==> src/rtl/branch_seq_ctrl_pkg.sv <==
// Shared definitions for the branch sequencer: condition codes, FSM
// state encoding and flush-counter width.
package branch_seq_ctrl_pkg;

  // Condition field values taken from instruction bits [11:8]
  localparam logic [3:0] COND_BEQ = 4'b0000;
  localparam logic [3:0] COND_BNE = 4'b0001;
  localparam logic [3:0] COND_BCS = 4'b0010;
  localparam logic [3:0] COND_BCC = 4'b0011;
  localparam logic [3:0] COND_BAL = 4'b1110;

  // Flush counter holds FLUSH_CYC, whose legal range is 1..7
  localparam int CNT_W = 3;

  typedef enum logic [2:0] {
    ST_IDLE  = 3'd0,
    ST_WAIT  = 3'd1,
    ST_ACK   = 3'd2,
    ST_REDIR = 3'd3,
    ST_FLUSH = 3'd4
  } state_e;

endpackage

==> src/rtl/branch_cond_eval.sv <==
// Combinational branch condition decode: classifies the condition field
// and evaluates it against the committed carry/zero flags.
module branch_cond_eval
  import branch_seq_ctrl_pkg::*;
(
  input  logic [3:0] funct_i,
  input  logic       flag_c_i,
  input  logic       flag_z_i,
  output logic       taken_o,
  output logic       is_cond_o,
  output logic       is_bal_o
);

  // Decode condition class and taken/not-taken for the current flags
  always_comb begin
    // NOTE: every output gets a default before the case so no path leaves one unassigned (no latch).
    taken_o   = 1'b0;
    is_cond_o = 1'b0;
    is_bal_o  = 1'b0;
    case (funct_i)
      COND_BEQ: begin is_cond_o = 1'b1; taken_o = flag_z_i;  end
      COND_BNE: begin is_cond_o = 1'b1; taken_o = !flag_z_i; end
      COND_BCS: begin is_cond_o = 1'b1; taken_o = flag_c_i;  end
      COND_BCC: begin is_cond_o = 1'b1; taken_o = !flag_c_i; end
      COND_BAL: begin is_bal_o  = 1'b1; taken_o = 1'b1;      end
      default:  ; // unknown codes: not taken, never wait on flags
    endcase
  end

endmodule

==> src/rtl/branch_seq_ctrl.sv <==
// Branch sequencer between ID and the PC register. Holds a decoded branch
// until flags are committed, evaluates it, redirects the PC and writes the
// link value on a taken branch, then flushes the younger pipe slots.
module branch_seq_ctrl
  import branch_seq_ctrl_pkg::*;
#(
  parameter int PC_W      = 16,
  parameter int OFF_W     = 8,
  parameter int FLUSH_CYC = 2
) (
  input  logic             clk,
  input  logic             rst_n,
  input  logic             br_valid_i,
  input  logic [3:0]       funct_i,
  input  logic [OFF_W-1:0] br_off_i,
  input  logic [PC_W-1:0]  br_pc_i,
  input  logic             flag_c_i,
  input  logic             flag_z_i,
  input  logic             flag_busy_i,
  output logic             br_ack_o,
  output logic             pc_load_o,
  output logic [PC_W-1:0]  pc_target_o,
  output logic             link_we_o,
  output logic [PC_W-1:0]  link_data_o,
  output logic             flush_o,
  output logic             stall_o
);

  logic taken, is_cond, is_bal;

  branch_cond_eval u_cond_eval (
    .funct_i   (funct_i),
    .flag_c_i  (flag_c_i),
    .flag_z_i  (flag_z_i),
    .taken_o   (taken),
    .is_cond_o (is_cond),
    .is_bal_o  (is_bal)
  );

  state_e           state_q, state_d;
  logic [CNT_W-1:0] cnt_q, cnt_d;
  logic             eval_go;
  logic [PC_W-1:0]  link_d, target_d;
  logic [PC_W-1:0]  link_q, target_q;
  logic             br_ack_q, pc_load_q, link_we_q, flush_q, stall_q;

  // Link is the fall-through address; target adds the sign-extended offset.
  // Both wrap naturally at PC_W bits.
  assign link_d   = br_pc_i + PC_W'(1);
  assign target_d = link_d + {{(PC_W-OFF_W){br_off_i[OFF_W-1]}}, br_off_i};

  // Next-state, flush-counter and evaluation-strobe logic
  always_comb begin
    state_d = state_q;
    cnt_d   = cnt_q;
    eval_go = 1'b0;
    case (state_q)
      ST_IDLE: begin
        if (br_valid_i) begin
          if (is_cond && flag_busy_i) begin
            state_d = ST_WAIT;
          end else begin
            eval_go = 1'b1;
            state_d = taken ? ST_REDIR : ST_ACK;
          end
        end
      end
      ST_WAIT: begin
        if (!flag_busy_i) begin
          eval_go = 1'b1;
          state_d = taken ? ST_REDIR : ST_ACK;
        end
      end
      ST_ACK:   state_d = ST_IDLE;
      ST_REDIR: begin
        state_d = ST_FLUSH;
        cnt_d   = CNT_W'(FLUSH_CYC);
      end
      ST_FLUSH: begin
        if (cnt_q <= CNT_W'(1)) begin
          state_d = ST_IDLE;
          cnt_d   = '0;
        end else begin
          cnt_d = cnt_q - CNT_W'(1);
        end
      end
      default:  state_d = ST_IDLE;
    endcase
  end

  // State, counter and registered outputs; outputs decode the next state so
  // they are valid in the same cycle the FSM occupies that state
  always_ff @(posedge clk or negedge rst_n) begin
    if (!rst_n) begin
      state_q   <= ST_IDLE;
      cnt_q     <= '0;
      br_ack_q  <= 1'b0;
      pc_load_q <= 1'b0;
      link_we_q <= 1'b0;
      flush_q   <= 1'b0;
      stall_q   <= 1'b0;
      // NOTE: the address registers are reset too, since they drive outputs that must read 0 after reset.
      target_q  <= '0;
      link_q    <= '0;
    end else begin
      // NOTE: non-blocking assignments so every register samples pre-edge values.
      state_q   <= state_d;
      cnt_q     <= cnt_d;
      br_ack_q  <= (state_d == ST_ACK) || (state_d == ST_REDIR);
      pc_load_q <= (state_d == ST_REDIR);
      link_we_q <= (state_d == ST_REDIR) && is_bal;
      flush_q   <= (state_d == ST_FLUSH);
      stall_q   <= (state_d == ST_WAIT);
      if (eval_go) begin
        target_q <= target_d;
        link_q   <= link_d;
      end
    end
  end

  assign br_ack_o    = br_ack_q;
  assign pc_load_o   = pc_load_q;
  assign link_we_o   = link_we_q;
  assign flush_o     = flush_q;
  assign stall_o     = stall_q;
  assign pc_target_o = target_q;
  assign link_data_o = link_q;

endmodule

==> config.mk <==
export PLATFORM = asap7
export DESIGN_NAME = branch_seq_ctrl
export DESIGN_NICKNAME = d
export VERILOG_FILES = /design/src/rtl/branch_seq_ctrl_pkg.sv /design/src/rtl/branch_cond_eval.sv /design/src/rtl/branch_seq_ctrl.sv
export SDC_FILE = /design/constraint.sdc
export NUM_CORES = 1
export LEC_CHECK = 0
export BUFFER_PORTS_ARGS = -buffer_cell BUFx2_ASAP7_75t_R
export CORE_ASPECT_RATIO = 2
export CORE_UTILIZATION = 40
export CORNER = TC
export CTS_CLUSTER_DIAMETER = 15
export DETAILED_ROUTE_END_ITERATION = 7
export GPL_TIMING_DRIVEN = 0
export SETUP_SLACK_MARGIN = 20.0
export SLEW_MARGIN = 30
export SYNTH_ARGS = -nofsm -noshare
export SYNTH_HDL_FRONTEND = slang
export SYNTH_SLANG_ARGS = --single-unit
==> constraint.sdc <==
# times in ps, capacitances in fF
create_clock -name clk -period 440 [get_ports clk]
set_input_delay 66 -clock clk [delete_from_list [all_inputs] [get_ports clk]]
set_output_delay 66 -clock clk [all_outputs]
set_load 0.5 [all_outputs]
==> flow_summary.toml, run 1 <==
[cts]
cts.sinks = 41
ctsResizeCount = 0
hold_buffers = 0
numCtsBuffers = 5
clock_latency_ps = 57
cts_tree = "built"
cts_buffer_depth = 2
clkSlewWorstSetupHoldPaths_ps = 24
cts_root_buffer = "BUFx4"
htree_levels = 2
cts_setup_buffers = 0

[floorplanning]
die_w_um = 9.68
io_pins = 71
num_rows = 56
dieArea_um2 = 168
fp.dieH_um = 17.4
core_um2 = 115
initial_core_util_pct = 41.0

[setup_path]
critPathBufInv = 1
path_max_fanout = 5
critPathMostFrequentCell = "FAx1"
crit_slowest_cell = "FAx1"
worstSetupPathType = "in -> reg"
critPathLaunchType = "primary input"
cp-end-kind = "flip-flop"
slowest_delay_ps = 45
cp_cell_sequence = "BUFx2, XOR2x2, FAx1, FAx1, AO221x1, AO32x1, AND2x2, OA211x2, NOR3x1, OA31x2"
crit_family = "compound AO/OA/AOI/OAI gates"
critical_path_required_ps = 480
cp.arrival_ps = 410

[logic_synthesis]
synth_top_area_cell = "DFFASRHQNx1"
yosysMostFrequentCell = "INVx1"
netlist_area_um2 = 47.2
synthArstFlopShare_pct = 100
synth-seq-cells = 41
synth_top_area_share_pct = 33.0
synth_area_leaders = "DFFASRHQNx1, XNOR2x2, OA21x2"
synth-xor-area-share_pct = 15.4
ys_warn_count = 1
synthSimpleGateAreaFrac_pct = 22.9
ys_types = 39
postSynthCellCount = 355
synthAdderAreaFrac_pct = 1.70
yosysSeqAreaShare_pct = 33.0
synth_commonest_cells = "INVx1, DFFASRHQNx1, OA21x2"
synth-compound-area-share_pct = 19.3
ys.flop_type = "DFFASRHQNx1"
synth.avg_cell_area_um2 = 0.133
synth_comb_area_leader = "simple AND/OR/NAND/NOR gates"

[layout]
antenna_cells = 0
n_fill_cell = 640
final_nets = 504
layout-drive-gt1-share_pct = 45.0
multi_input_area_um2 = 28.0
syn2layout_area_growth_pct = 23.0
final_cell_area_um2 = 58.0
seq_area_um2 = 15.5

[sta]
rsz0062_at_grt = "no"
worst_pin_slew_ps = 190
fin_crit_sh_pct = 84.1
setup_tns_ps = 0
setup_violations = 0
min_period_ps = 370
relSlewSlack_pct = 40.5
skew_ps = 3.83
slew_violations = 0
hold_viol = 0
max_freq_mhz = 2700

[power_and_ir_drop]
pwr-share-clk_pct = 15.8
p_sw_mw = 0.159
p_sw_share_pct = 32.5
ir_worst_vdd_mv = 1.86
p_int_mw = 0.330
power.total_mw = 0.489
power.leakage_nw = 39.2
p_seq_share_pct = 37.7
combPwrFrac_pct = 46.5
p_per_area_mw_per_mm2 = 8420

[route]
drt.antenna.violating_nets = 0
drt_wl_total_um = 949
wl_m4_um = 53
drt_iter0_drc = 54
drcViolationCount = 0
top_layer = "M5"
wl_m2_um = 300
dr.pass1.iters = 3
avgViaCountPerCell = 5.68
route.m3.wl_um = 548
vias = 3299
wire_per_inst_um = 1.63

[global_route]
grt_pass1_vias = 3270
grt_pass1_wl_um = 1520
grtUsageTotal_pct = 7.19
grt_max_degree = 42
grt.overflow.total = 0

[worst_hold_path]
hp-class = "in -> reg"

[placed_design]
dp_hpwl_um = 813
io_buffers = 66
postPlaceCellArea_um2 = 57.0
gp_congestion = 0.513

[run_status]
status = "finished clean"

[run]
cap_violations = 0
-- power by group through the flow --
stage	clock, mW	sequential [mW]	combinational (mW)
detailed placement	0	0.188	0.230
finish	0.0772	0.184	0.227
floorplan	0	0.185	0.158
global route	0.0809	0.187	0.242
CTS	0.0781	0.185	0.231
global placement	0	0.188	0.228
-- registers in the layout (all words and copies together), names as in the netlist --
| name | flops |
|---|---|
| br_ack_o | 1 |
| cnt_q | 3 |
| flush_o | 1 |
| link_data_o | 16 |
| link_we_o | 1 |
| pc_load_o | 1 |
| pc_target_o | 16 |
| stall_o | 1 |
| state_q | 1 |
-- worst min-delay path, delay by kind of cell --
kind / cells / cell delay [ps]
buffers and inverters: 1 / 15
AO/OA/AOI/OAI: 1 / 15
AND/OR/NAND/NOR: 1 / 9
-- through the flow --
| stage | hold WS (ps) | util (%) | worst slack (ps) | cells |
|---|---|---|---|---|
| after floorplan | 44.8 | - | 42.5 | 395 |
| after global placement | 58.4 | 49.5 | 10.5 | 573 |
| after detailed placement | 59.5 | 49.5 | 7.33 | 573 |
| after CTS | 30.7 | 50.4 | 69.7 | 581 |
| after global routing | 30.9 | 50.4 | 62.3 | 581 |
| final | 32.6 | 50.4 | 70.1 | 581 |
-- layout by cell type, fill, tap and decap left out, types with 3 or more instances in the layout --
cell type    synthesis  final
XOR2x2              10     10
NOR2x1               5      5
AO21x1              17     17
NAND2x1             32     32
AOI21x1              4      4
OR2x2               11     11
OR3x1                9      9
MAJx2                3      3
DFFASRHQNx1         41     41
AND4x1              10     10
XNOR2x2             32     32
AND3x1              12     12
AOI22x1              3      3
TIEHIx1              1     41
AOI211x1             3      3
BUFx4                0      5
BUFx2               11     77
AND5x1               4      4
AND2x2              23     23
OA21x2              33     33
OAI21x1              7      7
INVx1               55     55
-- worst paths after layout --
check	startpoint	end	slack [ps]	cells after the start
hold reg to reg	pc_target_o[9]$_DFFE_PN0P_	pc_target_o[9]$_DFFE_PN0P_	59	1
max in group asynchronous	rst_n	pc_target_o[3]$_DFFE_PN0P_	360	1
setup / recovery	br_pc_i[1]	pc_target_o[13]$_DFFE_PN0P_	70	10
min in group asynchronous	rst_n	link_data_o[15]$_DFFE_PN0P_	37	1
hold / removal	br_pc_i[0]	link_data_o[0]$_DFFE_PN0P_	33	3
setup reg to reg	state_q[0]$_DFF_PN0_	link_data_o[10]$_DFFE_PN0P_	128	8
-- cell type report --
type,instances,share of cell area [%]
Buffer,14,2.04
Timing Repair Buffer,66,8.30
Sequential cell,41,26.8
Tie cell,41,3.09
Clock inverter,1,0.151
Tap cell,112,5.63
Inverter,55,4.15
Clock buffer,7,1.58
Multi-Input combinational cell,244,48.3
-- layer usage --
metal,GRT usage (%),vias up
M7,0,-
M5,3.04,0
M3,17.1,129
M1,-,1345
M2,13.0,1780
M6,0,0
M4,1.26,45
-- cells by family (layout without fill, tap and decap cells) --
kind of cell	Yosys count	count (layout)
buf+inv	69	143
flops	41	41
simple gates	115	115
xor+xnor	45	45
compound gates	79	79
fa+ha+maj	5	5
other cells	1	41
Note: power is estimated with default switching activity, not from simulation.
==> run 2: changes to the inputs <==
clock period = 370 ps   (was 440 ps; I/O delays follow)
==> flow_summary.toml, run 2 (synthesis results as in run 1) <==
[route]
wl_m4_um = 52
drt.antenna.violating_nets = 0
drcViolationCount = 0
drt_wl_total_um = 923
wire_per_inst_um = 1.58
avgViaCountPerCell = 5.68
route.m3.wl_um = 523
drt_iter0_drc = 33
dr.pass1.iters = 4
wl_m2_um = 297
vias = 3309

[layout]
antenna_cells = 0
n_fill_cell = 670
layout-drive-gt1-share_pct = 45.4
layout_common_cells = "BUFx2, INVx1, DFFASRHQNx1, TIEHIx1, OA21x2"
utilization_pct = 50.7
syn2layout_area_growth_pct = 23.8
final_common_cell = "BUFx2"
final_cell_area_um2 = 58.4
final_nets = 506

[global_route]
grt_pass1_vias = 3296
grt.overflow.total = 0
grtUsageTotal_pct = 7.11
grt_max_degree = 42
grt_pass1_wl_um = 1510

[cts]
cts_buffer_depth = 2
clock_latency_ps = 56
htree_levels = 2
cts.sinks = 41
numCtsBuffers = 5
cts_tree = "built"
clkSlewWorstSetupHoldPaths_ps = 23
cts_root_buffer = "BUFx4"

[setup_path]
worstSetupPathType = "in -> reg"
reg2reg_slack_ps = 60
critPathMostFrequentCell = "FAx1"
r2r-start = "state_q[0]$_DFF_PN0_"
cp-end-kind = "flip-flop"
reg2reg_to = "link_data_o[3]$_DFFE_PN0P_"
crit_slowest_cell = "AO221x1"
r2r_cells = 8
critical_path_required_ps = 409
critPathLaunchType = "primary input"
path_max_fanout = 5
cp_cell_sequence = "BUFx3, XOR2x2, FAx1, FAx1, AO221x1, AO32x1, AND2x2, OA211x2, OA21x2, OA31x2"
cp.arrival_ps = 378
slowest_delay_ps = 45

[sta]
setup_violations = 0
hold_viol = 0
min_period_ps = 339
fin_crit_sh_pct = 91.6
max_freq_mhz = 2950
skew_ps = 2.75
relSlewSlack_pct = 43.1
setup_tns_ps = 0
rsz0062_at_grt = "no"
holdWs_ps = 19.7
worst_pin_slew_ps = 182
slew_violations = 0

[power_and_ir_drop]
power.total_mw = 0.581
p_per_area_mw_per_mm2 = 9950
ir_worst_vdd_mv = 1.91
power.leakage_nw = 39.8

[placed_design]
gp_congestion = 0.524
io_buffers = 66
postPlaceCellArea_um2 = 57.2
dp_hpwl_um = 796

[floorplanning]
num_rows = 56
die_w_um = 9.68
dieArea_um2 = 168
core_um2 = 115
io_pins = 71
initial_core_util_pct = 41.0
fp.dieH_um = 17.4

[run]
cap_violations = 0

[worst_hold_path]
hp-start = "br_pc_i[0]"
holdPathEnd = "link_data_o[0]$_DFFE_PN0P_"
hp-class = "in -> reg"
hold-path-cell-count = 3

[run_status]
status = "finished clean"
[run 2: worst max path at each step]
stage                     startpoint                     endpoint  slack [ps]
after global placement    br_pc_i[1]   pc_target_o[9]$_DFFE_PN0P_         -42
after CTS                 br_pc_i[1]  pc_target_o[13]$_DFFE_PN0P_          20
after floorplan           br_pc_i[0]  pc_target_o[13]$_DFFE_PN0P_         -10
after global routing      br_pc_i[1]  pc_target_o[13]$_DFFE_PN0P_          23
after detailed placement  br_pc_i[1]   pc_target_o[9]$_DFFE_PN0P_         -44
final                     br_pc_i[1]  pc_target_o[13]$_DFFE_PN0P_          31
[run 2: layer usage]
metal	global-route usage, %	share of wire, %	vias up
M1	-	-	1349
M2	12.9	32	1801
M3	16.7	57	118
M4	1.49	5.6	41
M5	3.02	5.4	0
M6	0	0	0
M7	0	0	-
[run 2: where the power goes]
| part | switching (mW) | leakage (nW) | internal (mW) | total [mW] |
|---|---|---|---|---|
| clock network | 0.0411 | 1.28 | 0.0496 | 0.0907 |
| logic | 0.120 | 31.2 | 0.150 | 0.271 |
| registers | 0.0243 | 7.31 | 0.195 | 0.219 |
| total | 0.186 | 39.8 | 0.395 | 0.581 |
[run 2: layout make-up]
class                      instances  area, µm²  share of cell area, %
tie                               41       1.79                   3.07
inverter                          55       2.41                   4.12
timing repair buffer              68       5.00                   8.56
buffer                            14       1.30                   2.22
tap                              112       3.27                   5.59
multi-input combinational        244       28.1                   48.1
sequential                        41       15.5                   26.6
clock buffer                       8      0.991                   1.70
[run 2: what timing repair did]
item / 4_1_cts / 5_1_grt
pin swaps: 2 / 7
hold buffers: 0 / 0
setup buffers: 1 / 1
endpoints found under the setup margin: 2 / 2
resized for setup: 0 / 1
[run 2: through the flow]
stage	std cells	setup WS (ps)
floorplan	395	-9.59
detailed placement	573	-44.4
CTS	582	20.2
global placement	573	-42.2
finish	583	31.0
global route	583	22.7
[run 2: worst max-delay path, delay by kind of cell]
kind | cells | cell delay, ps
AOI/OAI and AO/OA | 5 | 163
xor gates and xnor gates | 1 | 39
adders and majority gates | 2 | 72
buffers and inverters | 1 | 18
and+or+nand+nor | 1 | 27
==> run 3: changes to the inputs <==
SYNTH_HIERARCHICAL = 1   (was unset)
SYNTH_MINIMUM_KEEP_SIZE = 0   (was unset)
==> flow_summary.toml, run 3 <==
[run_status]
status = "finished clean"

[global_route]
grt_pass1_vias = 3311
grt_pass1_wl_um = 1500
m2_usage_pct = 12.4
grt_util_m3_pct = 18.0
grt.overflow.total = 0
m4_usage_pct = 1.72
grtUsageTotal_pct = 7.32
grt-busiest-layer = "M3"
grt_max_degree = 42

[route]
avgViaCountPerCell = 5.78
wire_per_inst_um = 1.62
drt_iter0_drc = 68
drcViolationCount = 0
vias = 3330
drt.antenna.violating_nets = 0
dr.pass1.iters = 2
drt_wl_total_um = 934

[setup_path]
path_max_fanout = 6
critPathMostFrequentCell = "MAJx2"
critPathCapture = "pc_target_o[15]$_DFFE_PN0P_"
r2r_cells = 6
reg2reg_to = "pc_target_o[14]$_DFFE_PN0P_"
crit_slowest_cell = "FAx1"
r2r-start = "state_q[0]$_DFF_PN0_"
startpoint = "br_pc_i[1]"
reg2reg_slack_ps = 44
worstSetupPathType = "in -> reg"
cp.arrival_ps = 384
cp_cell_sequence = "BUFx4f, XNOR2x2, FAx1, FAx1, INVx1, MAJx2, MAJx2, MAJx2, OA21x2, AO32x1, XNOR2x2, AO21x1"
critPathLaunchType = "primary input"
slowest_delay_ps = 39
cp-end-kind = "flip-flop"
critical_path_required_ps = 409

[power_and_ir_drop]
p_seq_share_pct = 36.4
p_sw_mw = 0.193
pwr-share-clk_pct = 15.3
p_sw_share_pct = 32.1
ir_worst_vdd_mv = 2.47
power.leakage_nw = 39.4
p_per_area_mw_per_mm2 = 10500
combPwrFrac_pct = 48.4
p_int_mw = 0.408

[logic_synthesis]
synth-compound-area-share_pct = 22.8
yosysMostFrequentCell = "INVx1"
synth_commonest_cells = "INVx1, DFFASRHQNx1, OA21x2"
ys.flop_type = "DFFASRHQNx1"
synthAdderAreaFrac_pct = 2.35
synth_area_leaders = "DFFASRHQNx1, XNOR2x2, OA21x2"
synth_top_area_share_pct = 34.3
synth-seq-cells = 41
yosysSeqAreaShare_pct = 34.3
synthSimpleGateAreaFrac_pct = 17.2
ys_warn_count = 33
synth.avg_cell_area_um2 = 0.133
synth-xor-area-share_pct = 15.2
postSynthCellCount = 341
synth_comb_area_leader = "compound AO/OA/AOI/OAI gates"
ys_types = 35
synthArstFlopShare_pct = 100
netlist_area_um2 = 45.4
synth_top_area_cell = "DFFASRHQNx1"

[cts]
clkSlewWorstSetupHoldPaths_ps = 25
numCtsBuffers = 5
clock_latency_ps = 56
cts_buffer_depth = 2
htree_levels = 2
cts_root_buffer = "BUFx4"
cts_tree = "built"
cts.sinks = 41

[sta]
holdWs_ps = 25.0
relSlewSlack_pct = 39.7
setup_ws_ps = 24.6
rsz0062_at_grt = "yes"
setup_violations = 0
skew_ps = 3.07
max_freq_mhz = 2900
hold_viol = 0
fin_crit_sh_pct = 93.3
slew_violations = 0
min_period_ps = 345
worst_pin_slew_ps = 193

[floorplanning]
core_um2 = 111
fp.dieH_um = 17.1
dieArea_um2 = 163
initial_core_util_pct = 41.0
die_w_um = 9.53
io_pins = 71
num_rows = 55

[layout]
antenna_cells = 0
layout-drive-gt1-share_pct = 47.6
final_common_cell = "BUFx2"
layout_common_cells = "BUFx2, INVx1, DFFASRHQNx1, TIEHIx1, OA21x2"
syn2layout_area_growth_pct = 26.3
utilization_pct = 51.8
final_nets = 501

[placed_design]
dp_slack_ps = -61.6
gp_congestion = 0.529
io_buffers = 68
dp_hpwl_um = 769

[run]
cap_violations = 0

[worst_hold_path]
hp-class = "in -> async"
-- run 3: changes by cell type after synthesis, sizes merged, moves of 3 or more --
cell   previous run  this run
OAI21             7         2
AND5              5         2
NAND2            32        14
OR2              11         3
OA21             33        37
AOI22             3         0
OA211             2         7
AND4             12         9
AND3             12        20
AO21             18        33
AND2             23        16
-- run 3: logic make-up after synthesis --
group / after synthesis
compound gates: 96
simple gates: 82
buf+inv: 71
xor+xnor: 43
flops: 41
fa+ha+maj: 7
other cells: 1
-- run 3: stage by stage --
step | power (mW) | area, µm² | TNS (ps) | instances
CTS | 0.604 | 56.8 | 0 | 572
global placement | 0.510 | 55.4 | -338 | 559
floorplan | 0.421 | 47.2 | -19.6 | 381
finish | 0.601 | 57.3 | 0 | 576
detailed placement | 0.512 | 55.4 | -346 | 559
global route | 0.626 | 57.3 | 0 | 576
-- run 3: power groups by stage --
| stage | logic (mW) | registers [mW] | clock network (mW) |
|---|---|---|---|
| after floorplan | 0.201 | 0.220 | 0 |
| after global placement | 0.288 | 0.222 | 0 |
| after detailed placement | 0.290 | 0.223 | 0 |
| after CTS | 0.293 | 0.219 | 0.0931 |
| after global routing | 0.308 | 0.221 | 0.0963 |
| final | 0.291 | 0.218 | 0.0917 |
-- run 3: worst min path at each step --
stage               depth (start not counted)                     endpoint  slack, ps                         from
floorplan                                   0           br_ack_o$_DFF_PN0_         34                        rst_n
global route                                3   link_data_o[0]$_DFFE_PN0P_         24                   br_pc_i[0]
global placement                            1  pc_target_o[13]$_DFFE_PN0P_         64  pc_target_o[13]$_DFFE_PN0P_
CTS                                         1   link_data_o[2]$_DFFE_PN0P_         29                        rst_n
detailed placement                          1  pc_target_o[13]$_DFFE_PN0P_         65  pc_target_o[13]$_DFFE_PN0P_
finish                                      1   link_data_o[2]$_DFFE_PN0P_         25                        rst_n
-- run 3: what timing repair did --
| action | CTS | global route |
|---|---|---|
| setup endpoints to repair | 5 | 4 |
| setup buffers | 5 | 4 |
| hold buffers | 0 | 0 |
| resized for setup | 2 | 5 |
| pin swaps | 9 | 6 |
-- run 3: worst max-delay path, delay by kind of cell --
family / cells / cell delay, ps
buf+inv: 2 / 30
xor+xnor: 2 / 61
fa+ha+maj: 5 / 151
compound gates: 3 / 83
-- run 3: layout make-up --
cell class / count / area [µm²]
fill: 685 / 53.3
multi-input combinational: 228 / 26.2
sequential: 41 / 15.5
timing repair buffer: 77 / 5.86
tap: 110 / 3.21
inverter: 57 / 2.51
tie: 41 / 1.79
buffer: 14 / 1.21
clock buffer: 7 / 0.889
clock inverter: 1 / 0.102
-- run 3: routing by layer --
metal | wire, µm | share of wire (%)
M4 | 62 | 6.6
M5 | 44 | 4.7
M2 | 296 | 32
M3 | 530 | 57
M6 | 0 | 0
M7 | 0 | 0
